**config.mk**
```make
export PLATFORM = asap7
export DESIGN_NAME = par_to_ser_tx
export DESIGN_NICKNAME = d
export VERILOG_FILES = /design/src/rtl/par_to_ser_tx.sv
export SDC_FILE = /design/constraint.sdc
export NUM_CORES = 1
export LEC_CHECK = 0
export ABC_AREA = 1
export ABC_CLOCK_PERIOD_IN_PS = 510
export BUFFER_PORTS_ARGS = -buffer_cell BUFx2_ASAP7_75t_R
export CORE_UTILIZATION = 59
export CORNER = WC
export DETAILED_ROUTE_END_ITERATION = 6
export GPL_TIMING_DRIVEN = 1
export PLACE_DENSITY_LB_ADDON = 0.2
export SYNTH_ARGS = -nofsm -noshare
export SYNTH_HDL_FRONTEND = slang
export SYNTH_SLANG_ARGS = --single-unit
```
**constraint.sdc**
```tcl
# times in ps, capacitances in fF
create_clock -name clk -period 510 [get_ports clk]
set_clock_uncertainty 10 [all_clocks]
set_input_delay 25.5 -clock clk [delete_from_list [all_inputs] [get_ports clk]]
set_output_delay 25.5 -clock clk [all_outputs]
set_load 1 [all_outputs]
```
**src/rtl/par_to_ser_tx.sv**
```systemverilog
// Parallel-to-serial frame transmitter: start, LSB-first data, optional
// even parity, stop. All outputs are registered.
module par_to_ser_tx #(
   parameter int DATA_W     = 8,
   parameter int BIT_CYCLES = 4,
   parameter int PARITY_EN  = 1
) (
   input  logic              clk,
   input  logic              reset,
   input  logic [DATA_W-1:0] data_i,
   input  logic              valid_i,
   output logic              ready_o,
   output logic              serial_o,
   output logic              busy_o,
   output logic              done_o
);

   localparam int IW = (DATA_W > 2) ? $clog2(DATA_W) : 1;
   localparam logic [7:0]    CNT_MAX = 8'(BIT_CYCLES - 1);
   localparam logic [IW-1:0] IDX_MAX = IW'(DATA_W - 1);

   typedef enum logic [2:0] {
      IDLE,
      START,
      DATA,
      PARITY,
      STOP
   } state_t;

   state_t            state_q, state_d;
   logic [7:0]        cnt_q, cnt_d;
   logic [IW-1:0]     idx_q, idx_d;
   logic [DATA_W-1:0] shift_q, shift_d;
   logic              par_q, par_d;
   logic              serial_q, serial_d;
   logic              ready_q, ready_d;
   logic              busy_q, busy_d;
   logic              done_q, done_d;
   logic              bit_end;

   always_comb begin
      state_d = state_q;
      cnt_d   = '0;
      idx_d   = idx_q;
      shift_d = shift_q;
      par_d   = par_q;
      done_d  = 1'b0;
      bit_end = (cnt_q == CNT_MAX);

      if (state_q != IDLE) begin
         cnt_d = bit_end ? 8'd0 : cnt_q + 8'd1;
      end

      unique case (state_q)
         IDLE: begin
            if (valid_i && ready_q) begin
               state_d = START;
               shift_d = data_i;
               par_d   = ^data_i;
            end
         end
         START: begin
            if (bit_end) begin
               state_d = DATA;
               idx_d   = '0;
            end
         end
         DATA: begin
            if (bit_end) begin
               shift_d = shift_q >> 1;
               if (idx_q == IDX_MAX) begin
                  idx_d   = '0;
                  state_d = (PARITY_EN != 0) ? PARITY : STOP;
               end else begin
                  idx_d = idx_q + IW'(1);
               end
            end
         end
         PARITY: begin
            if (bit_end) state_d = STOP;
         end
         STOP: begin
            if (bit_end) begin
               state_d = IDLE;
               done_d  = 1'b1;
            end
         end
         default: state_d = IDLE;
      endcase

      // Outputs are precomputed from the next state so they stay registered
      ready_d = (state_d == IDLE);
      busy_d  = !ready_d;
      unique case (state_d)
         START:   serial_d = 1'b0;
         DATA:    serial_d = shift_d[0];
         PARITY:  serial_d = par_q;
         default: serial_d = 1'b1;
      endcase
   end

   always_ff @(posedge clk) begin
      if (reset) begin
         state_q  <= IDLE;
         cnt_q    <= '0;
         idx_q    <= '0;
         shift_q  <= '0;
         par_q    <= 1'b0;
         serial_q <= 1'b1;
         ready_q  <= 1'b1;
         busy_q   <= 1'b0;
         done_q   <= 1'b0;
      end else begin
         state_q  <= state_d;
         cnt_q    <= cnt_d;
         idx_q    <= idx_d;
         shift_q  <= shift_d;
         par_q    <= par_d;
         serial_q <= serial_d;
         ready_q  <= ready_d;
         busy_q   <= busy_d;
         done_q   <= done_d;
      end
   end

   assign ready_o  = ready_q;
   assign serial_o = serial_q;
   assign busy_o   = busy_q;
   assign done_o   = done_q;

endmodule

```
==> results of run 1 <==
-- where the power goes --
| part | switching [mW] | internal (mW) | leakage [nW] |
|---|---|---|---|
| combinational | 0.0111 | 0.0103 | 229 |
| clock | 0.0137 | 0.00625 | 3.77 |
| sequential | 0.00137 | 0.0521 | 71.7 |
-- cell families after synthesis --
kind of cell,after synthesis,share of synthesized area (%)
AND/OR/NAND/NOR,74,34.6
XOR/XNOR,7,5.09
buffers and inverters,33,7.80
flip-flops,27,35.7
AO/OA/AOI/OAI,31,16.8
-- state kept, by name, summed over array words and instances, names as in the netlist --
| signal | flops |
|---|---|
| ready_o | 1 |
| cnt_q | 8 |
| busy_o | 1 |
| idx_q | 3 |
| serial_o | 1 |
| shift_q | 8 |
| done_o | 1 |
| state_q | 3 |
| par_q | 1 |
-- worst max-delay path, stage by stage (launching register included) --
cell and delay [ps]:
DFFHQNx1 131, NAND3x2 59, NOR2x2 59, INVx5 24, OAI21x1 26, INVx2 40
AOI22x1 26, NOR2x1 20, BUFx2 30
-- final timing paths --
check | start | to
setup / recovery | state_q[1]$_SDFF_PP0_ | shift_q[7]$_SDFFE_PP0P_
hold / removal | reset | idx_q[1]$_SDFFE_PP0P_
setup reg to reg | state_q[1]$_SDFF_PP0_ | shift_q[7]$_SDFFE_PP0P_
hold reg to reg | idx_q[2]$_SDFFE_PP0P_ | idx_q[2]$_SDFFE_PP0P_
-- final cells by class --
type	count	area (sq um)	share of cell area, %
flip-flops and latches	27	7.87	30.2
multi-input cells	112	12.5	47.9
well taps	44	1.28	4.93
inverters	31	1.50	5.77
repair buffers	36	2.62	10.1
clock buffers	4	0.292	1.12
-- per-stage QoR --
step	std cells	instance area (sq um)	utilization (%)	worst slack [ps]
3_3_place_gp	228	24.1	67.2	106
4_1_cts	254	26.0	72.5	64.8
3_5_place_dp	228	24.1	67.2	98.5
6_report	254	26.0	72.5	62.8
5_1_grt	254	26.0	72.5	45.5
2_1_floorplan	172	22.1	-	126
-- cell usage in the layout (no fill, tap or decap) --
cell      count
OR2x2         1
AOI21x1      10
NOR2x2        6
NOR2x1       10
NAND2x1      26
NAND2x2       3
AOI22x1       7
INVx3         1
NOR3x1        2
INVx5         1
XNOR2x2       1
INVx1        25
AND3x2        1
OR4x1         1
NAND3x2       1
NAND3x1       2
OAI21x1       6
AND3x1        8
AO21x1        5
OR3x1         3
DFFHQNx1     27
INVx2         4
XOR2x2        6
AOI211x1      1
OA21x2        2
AND2x4        2
BUFx2        40
AND2x2        8
-- per-layer routing --
metal / GRT usage [%] / vias to the layer above / part of all wire, %
M7: 0 / - / 0
M4: 1.31 / 8 / 6.2
M3: 14.0 / 56 / 51
M5: 2.49 / 0 / 2.5
M6: 0 / 0 / 0
M2: 15.2 / 748 / 40
M1: - / 615 / -
==> impl_metrics.yaml, run 1 <==
run_status:
  status: "completed"
setup_path:
  cp_data_required_time_ps: 557
  critPathLaunchType: "flop"
  crit_arrival_ps: 494
  crit_fanout: 9
  reg2reg_slack_ps: 63
  critPathCaptureType: "flop"
  criticalPathCategory: "reg -> reg"
  r2r_cells: 8
flow_run:
  maxCapViolations: 0
timing:
  fin_crit_ps: 447
  hold_viol_final: 0
  final.period_utilization_pct: 87.7
  finalSetupViolCount: 0
  fmax_ghz: 2.24
  slew_viol_final: 0
  grt_setup_unrepaired: "no"
  setup_tns_ps: 0
  hold-worst-slack_ps: 6.40
  worst_slew_pin_slew_ps: 109
  slew_headroom_pct: 66.1
global_route:
  grt_pass1_wl_microns: 588
  grt_overflow: 0
  grt_max_degree: 15
  track_usage_pct: 6.78
  grt_pass1_vias: 1420
detailed_routing:
  totalWireLength_microns: 322
  viasPerCell: 5.62
  routed-wl-m3_microns: 163
  ant_nets: 0
  wl_per_cell_microns: 1.27
  drtIter0Drc: 25
  vias: 1427
  m4_length_microns: 20
  drc: 0
  wl_m2_microns: 130
  firstDrtPassIters: 2
finish:
  finalNetCount: 222
  nFillCells: 185
  drive_above_1_share_pct: 36.7
  syn_to_final_growth_pct: 18.0
  n_antenna_cell: 0
cts:
  cts_root_buffer: "BUFx2"
  clk_latency_ps: 75
  cts_tree: "built"
  clock_sinks: 27
  cts_max_level: 1
  clock_tree.buffer_depth: 2
  cts.reportedPaths.clkPinSlew_ps: 65
  cts_hold_buffers: 22
  cts_setup_buffers: 0
  post_cts_resized: 0
  cts_made_buffers: 3
power:
  pwr_density_cell_nw_per_um2: 3650
  power_mw: 0.0952
  peakVddDrop_mv: 1.49
  p_leak_nw: 304
placed_design:
  dpl.hpwl_microns: 243
  gp_congestion: 0.494
  port_buffers: 14
synth:
  synth_seq_area_share_pct: 35.7
  yosysTopAreaCell: "DFFHQNx1"
  synth.area.top_cells: "DFFHQNx1 (36%), NAND2x1 (10%), AOI21x1 (5.3%)"
  synthTopCellsByCount: "DFFHQNx1 (27), NAND2x1 (26), INVx1 (25)"
  yosys_most_used_dff: "DFFHQNx1"
  syn-instance-count: 172
  ys_ff_latch: 27
  yosysMostFrequentCell: "DFFHQNx1"
  ys_warn_count: 1
  synth_nets: 183
  synth_cell_types: 29
  synth.avg_cell_area_sq_um: 0.128
  syn_area_sq_um: 22.1
  synth_top_area_share_pct: 35.7
  ys_async_sr_fraction_pct: 0
floorplan:
  pin_count: 15
  core-area_sq_um: 35.9
  die_w_microns: 8.11
  die_y_microns: 8.11
  initial_core_util_pct: 61.4
  die_area_sq_um: 65.8
  rows: 22
worst_hold_path:
  whs_path_depth: 3
  hold_class: "in -> reg"
(Power assumes the default switching activity.)
==> run 2: changes to the inputs <==
--- a/config.mk
+++ b/config.mk
@@ -6,9 +6,9 @@
 export NUM_CORES = 1
 export LEC_CHECK = 0
 export ABC_AREA = 1
-export ABC_CLOCK_PERIOD_IN_PS = 510
+export ABC_CLOCK_PERIOD_IN_PS = 575
 export BUFFER_PORTS_ARGS = -buffer_cell BUFx2_ASAP7_75t_R
-export CORE_UTILIZATION = 59
+export CORE_UTILIZATION = 60
 export CORNER = WC
 export DETAILED_ROUTE_END_ITERATION = 6
 export GPL_TIMING_DRIVEN = 1
==> constraint.sdc (replaced) <==
# times in ps, capacitances in fF
create_clock -name clk -period 575 [get_ports clk]
set_clock_uncertainty 10 [all_clocks]
set_input_delay 28.75 -clock clk [delete_from_list [all_inputs] [get_ports clk]]
set_output_delay 28.75 -clock clk [all_outputs]
set_load 1 [all_outputs]
==> run 2 against run 1 <==
Effect of this change: sequential cell count unchanged; worst hold slack improved by 5.4 ps; power decreased by 11%; core utilization increased by 0.65 points; critical path type unchanged; largest cell class unchanged; largest power group unchanged.
==> impl_metrics.yaml, run 2 (synthesized netlist as in run 1, its figures left out) <==
timing:
  hold-worst-slack_ps: 11.8
  fin_crit_ps: 452
  final.period_utilization_pct: 78.6
  worst_slew_pin_slew_ps: 115
  hold_viol_final: 0
  setup_slack_ps: 123
  fmax_ghz: 2.21
  finalSetupViolCount: 0
  setup_tns_ps: 0
  slew_headroom_pct: 64.2
  slew_viol_final: 0
  grt_setup_unrepaired: "no"
finish:
  mostFrequentLayoutCells: "BUFx2 (40), DFFHQNx1 (27), NAND2x1 (26)"
  n_antenna_cell: 0
  nFillCells: 170
  top_regs: "cnt_q (8), shift_q (8)"
  final_cells: 254
  finalNetCount: 222
  drive_above_1_share_pct: 36.7
  syn_to_final_growth_pct: 18.0
  fin_util_pct: 73.1
  final_common_cell: "BUFx2"
  final_cell_area_sq_um: 26.0
detailed_routing:
  drtIter0Drc: 15
  firstDrtPassIters: 4
  viasPerCell: 5.49
  totalWireLength_microns: 344
  drc: 0
  vias: 1395
  wl_per_cell_microns: 1.35
  ant_nets: 0
setup_path:
  crit_path_cell_trace: "NAND3x2, NOR2x2, INVx5, OAI21x1, INVx2, NAND2x1, AOI21x1, BUFx2"
  reg2reg_slack_ps: 123
  r2r_end: "shift_q[4]$_SDFFE_PP0P_"
  worst_path_max_delay_cell: "DFFHQNx1"
  cp_data_required_time_ps: 622
  crit_arrival_ps: 499
  cp_top_family: "simple AND/OR/NAND/NOR gates"
  criticalPathCategory: "reg -> reg"
  max_stage_delay_ps: 133
  critPathLaunchType: "flop"
  crit_fanout: 9
  critPathCaptureType: "flop"
  r2r_cells: 8
  r2r-start: "state_q[1]$_SDFF_PP0_"
  critical_path_buf_inv_count: 3
cts:
  clk_latency_ps: 74
  post_cts_resized: 0
  clock_tree.buffer_depth: 2
  cts_made_buffers: 3
  clock_sinks: 27
  cts_hold_buffers: 22
  cts_setup_buffers: 0
  cts_root_buffer: "BUFx2"
  cts.reportedPaths.clkPinSlew_ps: 66
  cts_tree: "built"
  cts_max_level: 1
power:
  power_mw: 0.0846
  p_leak_nw: 304
  swShare_pct: 27.6
  p_seq_share_pct: 56.2
  p_comb_share_pct: 22.8
  switchingPower_mw: 0.0234
  pwr_density_cell_nw_per_um2: 3250
  peakVddDrop_mv: 1.14
  p_clk_share_pct: 20.9
  p_int_mw: 0.0609
floorplan:
  core-area_sq_um: 35.6
  die_y_microns: 8.06
  die_w_microns: 8.06
  pin_count: 15
  rows: 22
  die_area_sq_um: 65.0
  initial_core_util_pct: 62.0
worst_hold_path:
  hold_path_startpoint: "reset"
  holdPathEnd: "idx_q[1]$_SDFFE_PP0P_"
  whs_path_depth: 3
  hold_class: "in -> reg"
placed_design:
  gp_congestion: 0.489
  port_buffers: 14
  dp_cells: 228
  placed_cell_area_sq_um: 24.1
  post-place-ws_ps: 155
  dpl.hpwl_microns: 261
global_route:
  grt_pass1_vias: 1510
  track_usage_pct: 7.37
  grt_max_degree: 15
  grt_overflow: 0
  grt_pass1_wl_microns: 628
flow_run:
  maxCapViolations: 0
run_status:
  status: "completed"
run 2: how the worst max path moves through the flow:
stage / depth (start not counted) / to / startpoint
4_1_cts: 8 / shift_q[4]$_SDFFE_PP0P_ / state_q[1]$_SDFF_PP0_
3_5_place_dp: 7 / ready_o$_SDFF_PP1_ / state_q[1]$_SDFF_PP0_
2_1_floorplan: 8 / serial_o$_SDFF_PP1_ / state_q[2]$_SDFF_PP0_
3_3_place_gp: 7 / ready_o$_SDFF_PP1_ / state_q[1]$_SDFF_PP0_
6_report: 8 / shift_q[4]$_SDFFE_PP0P_ / state_q[1]$_SDFF_PP0_
5_1_grt: 8 / shift_q[7]$_SDFFE_PP0P_ / state_q[1]$_SDFF_PP0_
run 2: final cells by class:
type | count | area, sq um | share of cell area, %
clock buffer | 4 | 0.292 | 1.12
inverter | 31 | 1.50 | 5.77
multi-input combinational | 112 | 12.5 | 47.9
sequential | 27 | 7.87 | 30.2
tap | 44 | 1.28 | 4.93
timing repair buffer | 36 | 2.62 | 10.1
run 2: tightest hold or removal path, cell delays in order:
cell,delay [ps]
BUFx2,20
BUFx2,50
AOI211x1,28
run 2: layer usage:
layer | vias to the layer above | global-route usage [%] | wire length (microns)
M3 | 54 | 16.4 | 190
M6 | 0 | 0 | 0
M2 | 714 | 15.2 | 127
M4 | 12 | 1.83 | 18
M5 | 0 | 2.12 | 8
M7 | - | 0 | 0
M1 | 615 | - | -
run 2: power by group through the flow:
stage | Combinational [mW] | Sequential [mW] | Clock, mW
3_3_place_gp | 0.0169 | 0.0493 | 0
4_1_cts | 0.0192 | 0.0476 | 0.0183
2_1_floorplan | 0.0141 | 0.0492 | 0
6_report | 0.0193 | 0.0475 | 0.0177
3_5_place_dp | 0.0171 | 0.0494 | 0
5_1_grt | 0.0203 | 0.0477 | 0.0194
==> run 3: changes to the inputs <==
--- a/config.mk
+++ b/config.mk
@@ -6,9 +6,9 @@
 export NUM_CORES = 1
 export LEC_CHECK = 0
 export ABC_AREA = 1
-export ABC_CLOCK_PERIOD_IN_PS = 575
+export ABC_CLOCK_PERIOD_IN_PS = 380
 export BUFFER_PORTS_ARGS = -buffer_cell BUFx2_ASAP7_75t_R
-export CORE_UTILIZATION = 60
+export CORE_UTILIZATION = 53
 export CORNER = WC
 export DETAILED_ROUTE_END_ITERATION = 6
 export GPL_TIMING_DRIVEN = 1
==> constraint.sdc (replaced) <==
# times in ps, capacitances in fF
create_clock -name clk -period 380 [get_ports clk]
set_clock_uncertainty 10 [all_clocks]
set_input_delay 19 -clock clk [delete_from_list [all_inputs] [get_ports clk]]
set_output_delay 19 -clock clk [all_outputs]
set_load 1 [all_outputs]
==> run 3 against run 2 <==
Effect of this change: fmax is 19% higher; clock power up 57%; worst hold slack got worse by 4.4 ps; sequential cell count unchanged; routed wire length up 0.29%; register-to-register slack worse by 120 ps; clock-buffer cell count stayed put; sequential share of layout area down 2.0 points; global-route usage decreased by 0.72 points; via count rose by 10%; non-clock buffer count rose by 20; core utilization shrank 2.8 points; critical path type unchanged; critical endpoint is now busy_o$_SDFF_PP0_; largest cell class unchanged; largest power group unchanged.
==> impl_metrics.yaml, run 3 (synthesized netlist as in run 1, its figures left out) <==
run_status:
  status: "completed"
worst_hold_path:
  hold_class: "in -> reg"
cts:
  cts_tree: "built"
  clock_sinks: 27
  clock_tree.buffer_depth: 2
  cts_root_buffer: "BUFx2"
  cts_max_level: 1
  cts_made_buffers: 3
  cts.reportedPaths.clkPinSlew_ps: 70
  clk_latency_ps: 76
setup_path:
  critPathLaunchType: "flop"
  crit_fanout: 4
  max_stage_delay_ps: 127
  cp_data_required_time_ps: 435
  criticalPathCategory: "reg -> reg"
  crit_arrival_ps: 434
  critPathCaptureType: "flop"
  crit_path_cell_trace: "NAND2x1, AND2x2, NAND2x1, AOI21x1, AND2x4, INVx3, NAND2x2, NOR2x2, INVx3"
  worst_path_max_delay_cell: "DFFHQNx1"
floorplan:
  die_w_microns: 8.45
  die_y_microns: 8.45
  initial_core_util_pct: 55.7
  pin_count: 15
  die_area_sq_um: 71.4
  rows: 23
  core-area_sq_um: 39.6
finish:
  finalNetCount: 242
  drive_above_1_share_pct: 42.6
  n_antenna_cell: 0
  multi_input_area_sq_um: 12.5
  final_common_cell: "BUFx2"
  seq_area_sq_um: 7.87
  top_regs: "cnt_q (8), shift_q (8)"
  syn_to_final_growth_pct: 26.2
  nFillCells: 217
  mostFrequentLayoutCells: "BUFx2 (55), DFFHQNx1 (27), NAND2x1 (26)"
  fin_util_pct: 70.4
flow_run:
  maxCapViolations: 0
timing:
  grt_setup_unrepaired: "yes"
  worst_slew_pin_slew_ps: 96.9
  finalSetupViolCount: 0
  fin_crit_ps: 379
  hold_viol_final: 0
  slew_headroom_pct: 69.7
  fmax_ghz: 2.64
  slew_viol_final: 0
  final.period_utilization_pct: 99.6
  hold-worst-slack_ps: 7.43
global_route:
  grt_pass1_wl_microns: 603
  track_usage_pct: 6.64
  grt_pass1_vias: 1511
  grt_overflow: 0
  grt_max_degree: 15
power:
  p_leak_nw: 347
  power_mw: 0.130
  pwr_density_cell_nw_per_um2: 4670
  peakVddDrop_mv: 1.72
placed_design:
  gp_congestion: 0.499
  dpl.hpwl_microns: 269
  port_buffers: 14
detailed_routing:
  firstDrtPassIters: 2
  wl_per_cell_microns: 1.25
  ant_nets: 0
  drc: 0
  vias: 1535
  drtIter0Drc: 8
  totalWireLength_microns: 345
  viasPerCell: 5.56
run 3: critical path: cells and delay by family (launching register included):
| family | cells | cell delay, ps |
|---|---|---|
| flip-flops | 1 | 127 |
| AND/OR/NAND/NOR | 6 | 180 |
| buffers and inverters | 2 | 23 |
| AO/OA/AOI/OAI | 1 | 26 |
run 3: path summary, 6_finish.rpt:
| check | startpoint | end | slack (ps) | cells past startpoint |
|---|---|---|---|---|
| worst max-delay path | state_q[1]$_SDFF_PP0_ | busy_o$_SDFF_PP0_ | 1 | 9 |
| worst max register to register | state_q[1]$_SDFF_PP0_ | busy_o$_SDFF_PP0_ | 1 | 9 |
| worst min register to register | idx_q[2]$_SDFFE_PP0P_ | idx_q[2]$_SDFFE_PP0P_ | 67 | 1 |
| worst min-delay path | reset | idx_q[0]$_SDFFE_PP0P_ | 7 | 4 |
run 3: per-layer routing:
metal	global-route usage (%)	up-vias	routed length [microns]
M1	-	655	-
M7	0	-	0
M2	13.8	810	137
M6	0	0	0
M3	14.1	57	173
M4	1.80	13	21
M5	2.52	0	13
run 3: metrics by stage:
step	TNS, ps	setup slack [ps]	area [sq um]	std cells
3_5_place_dp	0	1.01	25.5	246
4_1_cts	0	0.0134	27.1	268
5_1_grt	-34.1	-10.6	27.8	276
3_3_place_gp	0	8.30	25.5	246
6_report	0	1.45	27.8	276
2_1_floorplan	0	0.387	22.1	172
run 3: cell type report:
| class | count | share of cell area [%] |
|---|---|---|
| multi-input combinational | 112 | 44.8 |
| tap | 46 | 4.82 |
| sequential | 27 | 28.3 |
| inverter | 31 | 5.55 |
| timing repair buffer | 56 | 15.5 |
| clock buffer | 4 | 1.05 |
run 3: power by group:
group / internal (mW) / total, mW / leakage (nW) / switching, mW
clock: 0.00840 / 0.0278 / 3.77 / 0.0194
sequential: 0.0700 / 0.0717 / 71.7 / 0.00164
combinational: 0.0149 / 0.0306 / 272 / 0.0154
total: 0.0933 / 0.130 / 347 / 0.0364
run 3: timing repair:
action	in CTS	in global routing
hold buffers	15	0
setup buffers	3	8
endpoints found under the setup margin	1	15
pin swaps	2	12
gates resized for setup	0	4
cloned	0	0
endpoints found under the hold margin	12	0
